## src/rtl/traffic_request_conditioner.sv

```systemverilog
// rtl/traffic_request_conditioner.sv - synchronizes, debounces and arbitrates intersection requests
// Sensors are debounced, ped buttons latch until their approach goes green, emergencies lock one axis.
module traffic_request_conditioner #(
   parameter int DEBOUNCE_CYCLES = 4,
   parameter int EMERG_QUAL      = 2,
   parameter int EMERG_HOLD      = 8
) (
   input  logic       clk,
   input  logic       rst,
   input  logic [3:0] sensor_raw,
   input  logic [3:0] ped_raw,
   input  logic [3:0] emergency_raw,
   input  logic [1:0] TL1,
   input  logic [1:0] TL2,
   input  logic [1:0] TL3,
   input  logic [1:0] TL4,
   output logic [3:0] sensor_q,
   output logic [3:0] ped_req,
   output logic [3:0] emergency_q,
   output logic [1:0] emergency_lock,
   output logic       emergency_conflict
);

   typedef enum logic [1:0] {
      ST_IDLE   = 2'b00,
      ST_LOCK13 = 2'b01,
      ST_LOCK24 = 2'b10
   } state_t;

   localparam logic [3:0] SENS_LAST = 4'(DEBOUNCE_CYCLES - 1);
   localparam logic [3:0] QUAL_LAST = 4'(EMERG_QUAL - 1);
   localparam logic [3:0] HOLD_LAST = 4'(EMERG_HOLD - 1);

   // Bit layout of the synchronizer chain: [3:0] sensors, [7:4] ped, [11:8] emergency.
   logic [11:0] sync1_q, sync1_d;
   logic [11:0] sync2_q, sync2_d;
   logic [3:0]  ped_prev_q, ped_prev_d;
   logic [3:0]  sensor_d;
   logic [3:0]  ped_req_q, ped_req_d;
   logic [3:0]  eqi_q, eqi_d;
   logic [3:0]  sens_cnt_q [4];
   logic [3:0]  sens_cnt_d [4];
   logic [3:0]  emerg_cnt_q [4];
   logic [3:0]  emerg_cnt_d [4];
   state_t      state_q, state_d;
   logic [3:0]  tl_green;
   logic        ax13, ax24;

   assign tl_green = {TL4 == 2'b01, TL3 == 2'b01, TL2 == 2'b01, TL1 == 2'b01};
   assign ax13     = eqi_q[0] | eqi_q[2];
   assign ax24     = eqi_q[1] | eqi_q[3];

   always_comb begin
      sync1_d    = {emergency_raw, ped_raw, sensor_raw};
      sync2_d    = sync1_q;
      ped_prev_d = sync2_q[7:4];
      sensor_d   = sensor_q;
      ped_req_d  = ped_req_q;
      eqi_d      = eqi_q;
      for (int i = 0; i < 4; i++) begin
         sens_cnt_d[i]  = '0;
         emerg_cnt_d[i] = '0;
         if (sync2_q[i] != sensor_q[i]) begin
            if (sens_cnt_q[i] == SENS_LAST) sensor_d[i] = sync2_q[i];
            else sens_cnt_d[i] = sens_cnt_q[i] + 4'd1;
         end
         // Qualification uses the short threshold, release the long one.
         if (sync2_q[8+i] != eqi_q[i]) begin
            if (emerg_cnt_q[i] == (eqi_q[i] ? HOLD_LAST : QUAL_LAST)) eqi_d[i] = sync2_q[8+i];
            else emerg_cnt_d[i] = emerg_cnt_q[i] + 4'd1;
         end
         if (tl_green[i]) ped_req_d[i] = 1'b0;
         else if (sync2_q[4+i] && !ped_prev_q[i]) ped_req_d[i] = 1'b1;
      end
   end

   always_comb begin
      state_d = state_q;
      case (state_q)
         ST_IDLE: begin
            if (ax13) state_d = ST_LOCK13;
            else if (ax24) state_d = ST_LOCK24;
         end
         ST_LOCK13: begin
            if (!ax13) state_d = ax24 ? ST_LOCK24 : ST_IDLE;
         end
         ST_LOCK24: begin
            if (!ax24) state_d = ax13 ? ST_LOCK13 : ST_IDLE;
         end
         default: state_d = ST_IDLE;
      endcase
   end

   always_ff @(posedge clk) begin
      if (rst) begin
         sync1_q     <= '0;
         sync2_q     <= '0;
         ped_prev_q  <= '0;
         sensor_q    <= '0;
         ped_req_q   <= '0;
         eqi_q       <= '0;
         sens_cnt_q  <= '{default: '0};
         emerg_cnt_q <= '{default: '0};
         state_q     <= ST_IDLE;
      end else begin
         sync1_q     <= sync1_d;
         sync2_q     <= sync2_d;
         ped_prev_q  <= ped_prev_d;
         sensor_q    <= sensor_d;
         ped_req_q   <= ped_req_d;
         eqi_q       <= eqi_d;
         sens_cnt_q  <= sens_cnt_d;
         emerg_cnt_q <= emerg_cnt_d;
         state_q     <= state_d;
      end
   end

   assign ped_req            = ped_req_q;
   assign emergency_lock     = state_q;
   assign emergency_q        = {(state_q == ST_LOCK24) & eqi_q[3], (state_q == ST_LOCK13) & eqi_q[2],
                                (state_q == ST_LOCK24) & eqi_q[1], (state_q == ST_LOCK13) & eqi_q[0]};
   assign emergency_conflict = ((state_q == ST_LOCK13) & ax24) | ((state_q == ST_LOCK24) & ax13);

endmodule
```

## config.mk

```make
export PLATFORM = ihp-sg13g2
export DESIGN_NAME = traffic_request_conditioner
export DESIGN_NICKNAME = d
export VERILOG_FILES = /design/src/rtl/traffic_request_conditioner.sv
export SDC_FILE = /design/constraint.sdc
export NUM_CORES = 1
export LEC_CHECK = 0
export ABC_AREA = 1
export ABC_CLOCK_PERIOD_IN_PS = 1000
export BUFFER_PORTS_ARGS = -buffer_cell sg13g2_buf_2
export CELL_PAD_IN_SITES_DETAIL_PLACEMENT = 2
export CELL_PAD_IN_SITES_GLOBAL_PLACEMENT = 2
export CORE_ASPECT_RATIO = 1.1
export CORE_MARGIN = 35
export CORE_UTILIZATION = 40
export DETAILED_ROUTE_END_ITERATION = 7
export PLACE_DENSITY = 0.83
export SETUP_SLACK_MARGIN = 0.5
export SYNTH_ARGS = -nofsm -noshare
export SYNTH_HDL_FRONTEND = slang
export SYNTH_SLANG_ARGS = --single-unit
```

## constraint.sdc

```tcl
create_clock -name clk -period 1 [get_ports clk]
set_input_delay 0.3 -clock clk [delete_from_list [all_inputs] [get_ports clk]]
set_output_delay 0.3 -clock clk [all_outputs]
set_load 0.005 [all_outputs]
```

==> flow_metrics.py, run 1 <==
metrics = {
    "outcome": {
        "status": "finished, violations left",
        "failed_checks": "fanout limit, setup timing",
    },
    "synthesis": {
        "synth_compound_area_share_pct": 4.13,
        "syn_area_per_cell_um2": 18.8,
        "synthMuxAreaShare_pct": 0,
        "synth_cells": 303,
        "synth-seq-area-share_pct": 63.5,
        "synth_seq_cells": 74,
        "synth_commonest_cells": "74 x dfrbpq_1, 42 x nor2_1, 34 x nor2b_1",
        "synth_most_common_cell": "dfrbpq_1",
        "synthTopCellsByArea": "dfrbpq_1 64%, nor2b_1 5.4%, nor2_1 5.3%, nand2_1 2.9%, nand3_1 2.9%",
        "synth_comb_area_leader": "simple AND/OR/NAND/NOR gates",
        "synthFlopType": "dfrbpq_1",
        "synth_top_area_share_pct": 63.5,
        "synth_cell_types": 22,
        "synth_area_leader_cell": "dfrbpq_1",
        "syn-cell-area_um2": 5700,
        "synth_xor_area_share_pct": 5.34,
        "yosys.area_share.simple_pct": 21.8,
        "synth_warnings": 1,
    },
    "clock_network": {
        "hold_buffers": 0,
        "clk_path_buf_depth": 2,
        "cts.sinks": 74,
        "tritoncts.num_buffers": 17,
        "cts.clk_slew.worst_paths_ns": 0.04,
        "clk_latency_ns": 0.34,
        "cts_tree": "done",
        "cts_root_buf": "buf_4",
        "h-tree-depth": 4,
    },
    "global_route": {
        "grt_first_pass_wirelength_um": 22000,
        "grt_usage_pct": 5.58,
        "antenna_found_initial": 0,
        "grt_max_degree": 17,
        "grt_pass1_vias": 2873,
        "grt_overflow": 0,
    },
    "pwr": {
        "p_switching_mw": 1.27,
        "share_comb_of_total_power_pct": 5.7,
        "power.density_nw_per_um2": 830,
        "sw_frac_of_total_pct": 18.4,
        "seqPwrFrac_pct": 60.5,
        "ir_drop_v": 0.0130,
        "clkPwrFrac_pct": 33.8,
        "p_leak_nw": 393,
        "p_int_mw": 5.61,
        "fin_total_pwr_mw": 6.87,
    },
    "setup_path": {
        "required_ns": 0.70,
        "worstSetupEndpointType": "primary output",
        "critPathKind": "flop to primary output",
        "critical_path.startpoint": "eqi_q[3]$_SDFFE_PP0P_",
        "crit-reg2reg-launch": "eqi_q[3]$_SDFFE_PP0P_",
        "cp.arrival_ns": 0.90,
        "cp_max_fo": 4,
        "cp-start-kind": "flop",
    },
    "place": {
        "dp_hpwl_um": 7530,
        "dpl-instance-area_um2": 6620,
        "place.gp.congestion": 0.501,
        "place_ws_ns": 0.0456,
        "port_buffers": 36,
        "post-place-cells": 418,
    },
    "floorplanning": {
        "dieArea_um2": 35900,
        "chipWidth_um": 184,
        "well_tap_count": 0,
        "initial_core_util_pct": 41.5,
        "die_h_um": 195,
        "boundaryPins": 37,
        "core_um2": 13800,
        "rows": 32,
    },
    "routing": {
        "wl_metal2_um": 10800,
        "vias_per_cell": 5.37,
        "first_iter_violations": 119,
        "vias": 2825,
        "drc": 0,
        "routedWlPerCell_um": 33.8,
        "metal3_length_um": 6330,
        "wl_metal4_um": 640,
        "wl_um": 17800,
        "firstDrtPassIters": 4,
        "ant_nets": 0,
    },
    "sta": {
        "hold_viol_final": 0,
        "maxSlewViolCount": 0,
        "worstMarginPinSlew_ns": 0.194,
        "setup_violations": 6,
        "drv_fanout": 1,
        "fmax_mhz": 835,
        "relSlewSlack_pct": 92.3,
        "rsz0062_at_grt": "yes",
        "finClkSkew_ns": 0.00713,
        "fin_crit_ns": 1.20,
        "timing.final.crit_share_pct": 120,
        "layout_setup_ws_ns": -0.198,
    },
    "cells_and_area": {
        "regArea_um2": 3680,
        "finalNonFillerCells": 526,
        "design_area_um2": 8280,
        "layout.nets": 535,
        "drive_above_1_share_pct": 36.5,
        "fillCellCount": 788,
        "area_delta_synth_final_pct": 45.2,
        "multi_input_area_um2": 2040,
        "antenna_cells": 0,
        "fin_util_pct": 60.2,
    },
    "run": {
        "maxCapViolations": 0,
    },
    "min_path": {
        "worstHoldStart": "ped_raw[2]",
        "hp-class": "input pin to flop",
    },
}
-- state kept, by name (all words and copies together), names as in the netlist --
register / cells
emerg_cnt_q: 16
sens_cnt_q: 16
sync1_q: 12
sync2_q: 12
eqi_q: 4
ped_prev_q: 4
ped_req: 4
sensor_q: 4
emergency_lock: 2
-- cell families (layout without fill, tap and decap cells) --
group,Yosys count,in the layout
other,1,74
xor gates and xnor gates,21,21
AOI/OAI and AO/OA,23,23
and+or+nand+nor,147,147
buffers and inverters,37,187
DFF,74,74
-- what timing repair did --
| action | CTS | global route |
|---|---|---|
| gates resized for setup | 68 | 50 |
| setup buffers | 48 | 28 |
| setup endpoints to repair | 73 | 66 |
| pin swaps | 25 | 25 |
| endpoints found under the hold margin | 0 | 0 |
-- power by group through the flow --
stage	combinational [mW]	clock, mW	sequential [mW]
2_1_floorplan	0.176	0	4.17
3_3_place_gp	0.233	0	4.18
3_5_place_dp	0.242	0	4.19
4_1_cts	0.293	2.22	4.14
5_1_grt	0.427	2.48	4.16
6_report	0.391	2.33	4.16
-- layout make-up --
type                    instances  share of cell area [%]
inverters                      32                    2.61
tie cells                      74                    6.48
flip-flops and latches         74                    44.5
clock buffers                  26                    5.52
clock inverters                 6                   0.394
repair buffers                123                    15.9
multi-input cells             191                    24.6
-- per-layer routing --
| layer | up-vias | global-route usage [%] | share of wire, % |
|---|---|---|---|
| Metal5 | - | 0 | 0 |
| Metal4 | 0 | 0.0717 | 3.6 |
| Metal3 | 58 | 7.18 | 36 |
| Metal2 | 1387 | 16.0 | 61 |
| Metal1 | 1380 | - | - |
-- cells in the final DEF, fill, tap and decap left out --
master	synthesis	final
xor2_1	10	10
nand3_1	18	18
inv_2	5	7
nand2_1	23	11
a21oi_1	11	6
tiehi	1	74
buf_8	1	35
nor3_2	0	9
nand3b_1	2	2
nor2_2	0	29
nor2b_1	34	31
nor2_1	42	13
dfrbpq_2	0	32
inv_8	1	1
nor2b_2	1	4
dfrbpq_1	74	42
xnor2_1	11	11
a21oi_2	0	5
nand2b_1	8	8
o21ai_1	7	7
inv_4	0	3
a221oi_1	5	5
buf_4	0	8
buf_2	0	37
buf_1	3	69
nand2_2	10	22
inv_1	26	27
-- worst max-delay path, cell delays in order, from the launching register on --
cell and delay (ns):
dfrbpq_2 0.23, nor2_2 0.07, nand3b_1 0.11, o21ai_1 0.05
buf_2 0.10
-- final timing paths --
| path | end | slack [ns] | depth (start not counted) |
|---|---|---|---|
| setup / recovery | emergency_conflict | -0.20 | 4 |
| hold / removal | sync1_q[6]$_SDFF_PP0_ | 0.11 | 2 |
| setup reg to reg | emerg_cnt_q[0]$_SDFF_PP0_ | 0.04 | 8 |
| hold reg to reg | sync2_q[4]$_SDFF_PP0_ | 0.26 | 1 |
-- through the flow --
step / hold slack (ns) / setup TNS (ns)
finish: 0.113 / -0.819
global route: 0.0687 / -1.35
CTS: 0.0996 / -0.739
detailed placement: 0.250 / 0
global placement: 0.246 / 0
floorplan: 0.246 / 0
Note: power is estimated with default switching activity, not from simulation.
==> inputs of run 2 (changes only) <==
--- a/config.mk
+++ b/config.mk
@@ -12,9 +12,9 @@
 export CELL_PAD_IN_SITES_GLOBAL_PLACEMENT = 2
 export CORE_ASPECT_RATIO = 1.1
 export CORE_MARGIN = 35
-export CORE_UTILIZATION = 40
+export CORE_UTILIZATION = 36
 export DETAILED_ROUTE_END_ITERATION = 7
-export PLACE_DENSITY = 0.83
+export PLACE_DENSITY = 0.76
 export SETUP_SLACK_MARGIN = 0.5
 export SYNTH_ARGS = -nofsm -noshare
 export SYNTH_HDL_FRONTEND = slang
==> run 2 against run 1 <==
  * The flow still finishes with violations (fanout limit, setup timing)
  * Clock power down 4%
  * Combinational power up 2%
  * Sequential share of layout area down 0.29 points
  * Critical path depth up 1
  * First-iteration DRC count up 3.4%
  * Flip-flop and latch count unchanged
  * Global-route usage down 1.4 points
  * Hold slack worse by 0.0042 ns
  * Via count down 4.4%
  * Non-clock buffer count up 9
==> flow_metrics.py, run 2 (same netlist as run 1, synthesis figures left out) <==
metrics = {
    "clock_network": {
        "tritoncts.num_buffers": 17,
        "h-tree-depth": 4,
        "cts_root_buf": "buf_4",
        "cts_tree": "done",
        "clk_path_buf_depth": 2,
        "cts.sinks": 74,
        "clk_latency_ns": 0.34,
        "cts.clk_slew.worst_paths_ns": 0.03,
    },
    "sta": {
        "timing.final.crit_share_pct": 120,
        "drv_fanout": 1,
        "fmax_mhz": 835,
        "setup_violations": 16,
        "finClkSkew_ns": 0.00640,
        "layout_setup_ws_ns": -0.197,
        "rsz0062_at_grt": "yes",
        "hold_viol_final": 0,
        "worstMarginPinSlew_ns": 0.252,
        "fin_crit_ns": 1.20,
        "relSlewSlack_pct": 90.0,
        "maxSlewViolCount": 0,
    },
    "cells_and_area": {
        "finalNonFillerCells": 535,
        "drive_above_1_share_pct": 33.1,
        "reg_top3": "emerg_cnt_q x16, sens_cnt_q x16",
        "layout.nets": 544,
        "mostFrequentLayoutCells": "78 x buf_1, 74 x tiehi, 50 x dfrbpq_1, 37 x buf_2, 36 x buf_8",
        "antenna_cells": 0,
        "fin_util_pct": 54.1,
        "area_delta_synth_final_pct": 45.6,
        "layout_commonest_cell": "buf_1",
    },
    "routing": {
        "vias_per_cell": 5.05,
        "wl_um": 14900,
        "vias": 2702,
        "routedWlPerCell_um": 27.8,
        "drc": 0,
        "firstDrtPassIters": 4,
        "first_iter_violations": 123,
        "ant_nets": 0,
    },
    "floorplanning": {
        "die_h_um": 202,
        "chipWidth_um": 190,
        "initial_core_util_pct": 37.1,
        "boundaryPins": 37,
        "rows": 34,
        "core_um2": 15400,
        "dieArea_um2": 38400,
        "well_tap_count": 0,
    },
    "global_route": {
        "grt_overflow": 0,
        "grt_usage_pct": 4.21,
        "grt_pass1_vias": 2737,
        "antenna_found_initial": 0,
        "grt_max_degree": 17,
        "grt_first_pass_wirelength_um": 18400,
    },
    "setup_path": {
        "cp-start-kind": "flop",
        "cp.arrival_ns": 0.90,
        "critPathKind": "flop to primary output",
        "critical_path.startpoint": "eqi_q[3]$_SDFFE_PP0P_",
        "crit-reg2reg-launch": "eqi_q[3]$_SDFFE_PP0P_",
        "required_ns": 0.70,
        "cp_max_fo": 3,
        "worstSetupEndpointType": "primary output",
    },
    "pwr": {
        "p_switching_mw": 1.16,
        "seqPwrFrac_pct": 61.1,
        "ir_drop_v": 0.0116,
        "power.density_nw_per_um2": 817,
        "sw_frac_of_total_pct": 17.0,
        "p_int_mw": 5.63,
        "p_leak_nw": 483,
        "clkPwrFrac_pct": 33.0,
        "share_comb_of_total_power_pct": 5.9,
    },
    "min_path": {
        "worstHoldStart": "TL3[0]",
        "hp-class": "input pin to flop",
    },
    "run": {
        "maxCapViolations": 0,
    },
    "place": {
        "place.gp.congestion": 0.502,
        "post-place-cells": 416,
        "port_buffers": 36,
        "dp_hpwl_um": 7300,
    },
    "outcome": {
        "status": "finished, violations left",
        "failed_checks": "fanout limit, setup timing",
    },
}
==> run 2: cell types whose count changed in the layout (fill, tap and decap cells not counted), moves of 4 or more <==
| cell | before | now |
|---|---|---|
| buf_1 | 69 | 78 |
| dfrbpq_1 | 42 | 50 |
| dfrbpq_2 | 32 | 24 |
| nor2_2 | 29 | 25 |
| nor2_1 | 13 | 17 |
==> run 2: worst max-delay path, stage by stage (launching register included) <==
cell	delay, ns
dfrbpq_2	0.20
buf_1	0.09
buf_2	0.10
inv_4	0.04
nor2_2	0.05
buf_2	0.08
==> run 2: layer usage <==
metal,wire [µm],track usage [%]
Metal4,368,0
Metal3,5430,5.86
Metal5,0,0
Metal2,9100,11.5
==> run 2: through the flow <==
step	area (µm²)	setup TNS [ns]	total power [mW]	setup WS [ns]	hold slack [ns]
4_1_cts	7880	-0.804	6.69	-0.164	0.0883
3_5_place_dp	6640	0	4.43	0.0477	0.251
5_1_grt	8310	-3.04	7.00	-0.281	0.0767
2_1_floorplan	6310	0	4.35	0.240	0.246
6_report	8310	-1.79	6.78	-0.197	0.109
3_3_place_gp	6640	0	4.42	0.0783	0.248
==> run 2: power by group through the flow <==
stage               clock, mW  combinational, mW  sequential (mW)
detailed placement          0              0.248             4.19
global placement            0              0.240             4.18
global route             2.41              0.438             4.15
floorplan                   0              0.176             4.17
finish                   2.24              0.399             4.15
CTS                      2.23              0.319             4.14
==> run 2: layout make-up <==
class | count | area (µm²)
Fill cell | 955 | 7050
Sequential cell | 74 | 3670
Multi-Input combinational cell | 191 | 1990
Timing Repair Buffer | 132 | 1400
Tie cell | 74 | 537
Clock buffer | 26 | 457
Inverter | 32 | 221
Clock inverter | 6 | 32.7
==> run 2: worst paths after layout <==
kind | to | depth (start not counted) | slack, ns
max | emergency_q[3] | 5 | -0.20
min | ped_req[2]$_SDFFE_PP0P_ | 2 | 0.11
min reg2reg | sync2_q[9]$_SDFF_PP0_ | 1 | 0.26
max reg2reg | emerg_cnt_q[2]$_SDFF_PP0_ | 11 | -0.13
==> run 2: repair_timing <==
item	in CTS	in global routing
gates resized for setup	66	33
setup endpoints to repair	72	66
pin swaps	31	22
setup buffers	54	33
hold buffers	0	0
==> inputs of run 3 (changes only) <==
--- a/config.mk
+++ b/config.mk
@@ -6,15 +6,16 @@
 export NUM_CORES = 1
 export LEC_CHECK = 0
 export ABC_AREA = 1
-export ABC_CLOCK_PERIOD_IN_PS = 1000
+export ABC_CLOCK_PERIOD_IN_PS = 1400
 export BUFFER_PORTS_ARGS = -buffer_cell sg13g2_buf_2
 export CELL_PAD_IN_SITES_DETAIL_PLACEMENT = 2
 export CELL_PAD_IN_SITES_GLOBAL_PLACEMENT = 2
 export CORE_ASPECT_RATIO = 1.1
 export CORE_MARGIN = 35
-export CORE_UTILIZATION = 36
+export CORE_UTILIZATION = 43
 export DETAILED_ROUTE_END_ITERATION = 7
-export PLACE_DENSITY = 0.76
+export GPL_ROUTABILITY_DRIVEN = 0
+export PLACE_DENSITY = 0.89
 export SETUP_SLACK_MARGIN = 0.5
 export SYNTH_ARGS = -nofsm -noshare
 export SYNTH_HDL_FRONTEND = slang
==> constraint.sdc (replaced) <==
create_clock -name clk -period 1.4 [get_ports clk]
set_input_delay 0.42 -clock clk [delete_from_list [all_inputs] [get_ports clk]]
set_output_delay 0.42 -clock clk [all_outputs]
set_load 0.005 [all_outputs]
==> run 3 against run 2 <==
  * The run ends with fanout limit unresolved
  * Global-route usage grew 0.51 points
  * Hold slack gained 0.12 ns
  * Critical path depth shrank 2
  * Clock skew shrank 0.0031 ns
  * Utilization grew 4.3 points
  * First-iteration DRC count shrank 26%
  * Die area shrank 11%
  * Routed wire length shrank 7.9%
  * Design area shrank 9.9%
  * Highest routed layer unchanged
==> flow_metrics.py, run 3 (same netlist as run 1, synthesis figures left out) <==
metrics = {
    "sta": {
        "setup_violations": 0,
        "layout_setup_ws_ns": 0.0774,
        "fmax_mhz": 756,
        "worstMarginPinSlew_ns": 0.193,
        "finClkSkew_ns": 0.00333,
        "drv_fanout": 1,
        "fin_crit_ns": 1.32,
        "relSlewSlack_pct": 92.3,
        "timing.final.crit_share_pct": 94.5,
        "fin_tns_setup_ns": 0,
        "maxSlewViolCount": 0,
        "hold_viol_final": 0,
        "rsz0062_at_grt": "yes",
    },
    "clock_network": {
        "cts_root_buf": "buf_4",
        "tritoncts.num_buffers": 17,
        "h-tree-depth": 4,
        "cts.sinks": 74,
        "hold_buffers": 0,
        "cts_tree": "done",
        "clk_latency_ns": 0.34,
        "cts.clk_slew.worst_paths_ns": 0.04,
        "clk_path_buf_depth": 2,
    },
    "routing": {
        "first_iter_violations": 91,
        "wl_um": 13700,
        "vias_per_cell": 5.30,
        "vias": 2502,
        "routedWlPerCell_um": 29.1,
        "drc": 0,
        "firstDrtPassIters": 4,
        "ant_nets": 0,
    },
    "floorplanning": {
        "initial_core_util_pct": 44.5,
        "well_tap_count": 0,
        "boundaryPins": 37,
        "die_h_um": 191,
        "core_um2": 12800,
        "chipWidth_um": 180,
        "dieArea_um2": 34300,
        "rows": 31,
    },
    "pwr": {
        "ir_drop_v": 0.00603,
        "power.density_nw_per_um2": 625,
        "p_leak_nw": 372,
    },
    "run": {
        "maxCapViolations": 0,
    },
    "global_route": {
        "grt_max_degree": 17,
        "antenna_found_initial": 0,
        "grt_use_metal2_pct": 13.3,
        "grt_overflow": 0,
        "top_usage_layer": "Metal2",
        "grt_first_pass_wirelength_um": 17800,
        "grt_usage_pct": 4.72,
        "grt_pass1_vias": 2595,
        "metal4_usage_pct": 0,
        "use_metal3_pct": 6.23,
    },
    "cells_and_area": {
        "design_area_um2": 7490,
        "fillCellCount": 750,
        "antenna_cells": 0,
        "drive_above_1_share_pct": 24.6,
        "layout.nets": 490,
        "area_delta_synth_final_pct": 31.3,
        "multi_input_area_um2": 1850,
        "regArea_um2": 3650,
        "layout_commonest_cell": "tiehi",
        "reg_top3": "emerg_cnt_q x16, sens_cnt_q x16",
        "mostFrequentLayoutCells": "74 x tiehi, 60 x dfrbpq_1, 36 x buf_2, 35 x nor2_1, 34 x nor2b_1",
    },
    "place": {
        "dpl-instance-area_um2": 6520,
        "place_ws_ns": 0.229,
        "dp_hpwl_um": 7890,
        "port_buffers": 36,
    },
    "setup_path": {
        "critPathKind": "flop to primary output",
        "required_ns": 0.98,
        "cp_max_fo": 5,
        "cp-start-kind": "flop",
        "worstSetupEndpointType": "primary output",
        "cp.arrival_ns": 0.90,
    },
    "min_path": {
        "hp-class": "input pin to flop",
    },
    "outcome": {
        "status": "finished, violations left",
        "failed_checks": "fanout limit",
    },
}
==> run 3: cell count changes in the layout (fill, tap and decap cells not counted), sizes merged <==
cell	change
buf	-63
==> run 3: repair_timing <==
item / 4_1_cts / 5_1_grt
pin swaps: 0 / 7
gates resized for setup: 21 / 29
endpoints found under the setup margin: 15 / 41
setup buffers: 17 / 18
==> run 3: cell type report <==
cell class / instances / share of cell area [%]
multi-input cells: 191 / 24.7
repair buffers: 78 / 10.9
tie cells: 74 / 7.17
clock inverters: 6 / 0.436
inverters: 32 / 2.79
clock buffers: 17 / 5.23
flip-flops and latches: 74 / 48.8
==> run 3: stage by stage <==
stage / instances / power (mW) / hold slack [ns] / util (%)
6_report: 472 / 4.68 / 0.231 / 58.4
5_1_grt: 472 / 4.82 / 0.203 / 58.4
4_1_cts: 454 / 4.62 / 0.218 / 55.8
3_5_place_dp: 414 / 3.15 / 0.254 / 50.9
3_3_place_gp: 414 / 3.14 / 0.248 / 50.9
2_1_floorplan: 376 / 3.10 / 0.246 / -
==> run 3: per-layer routing <==
metal / vias to the layer above / wire length (µm)
Metal4: 0 / 156
Metal5: - / 0
Metal2: 1186 / 8770
Metal1: 1279 / -
Metal3: 37 / 4790
==> run 3: power by group <==
| group | internal [mW] | switching, mW |
|---|---|---|
| Sequential | 2.93 | 0.0308 |
| Combinational | 0.108 | 0.132 |
| Clock | 0.874 | 0.599 |
| Total | 3.92 | 0.762 |
==> run 3: path summary, 6_finish.rpt <==
kind                                   from                         to  slack (ns)  cells past startpoint
max          emergency_lock[1]$_SDFFE_PP0P_         emergency_conflict        0.08                      3
min                                  TL1[0]    ped_req[0]$_SDFFE_PP0P_        0.23                      2
max reg2reg           eqi_q[3]$_SDFFE_PP0P_  emerg_cnt_q[0]$_SDFF_PP0_        0.40                     10
min reg2reg          sync1_q[10]$_SDFF_PP0_     sync2_q[10]$_SDFF_PP0_        0.26                      1
==> run 3: critical path, stage by stage, from the launching register on <==
cell and delay (ns):
dfrbpq_2 0.23, nand2_2 0.10, o21ai_1 0.13, buf_2 0.12
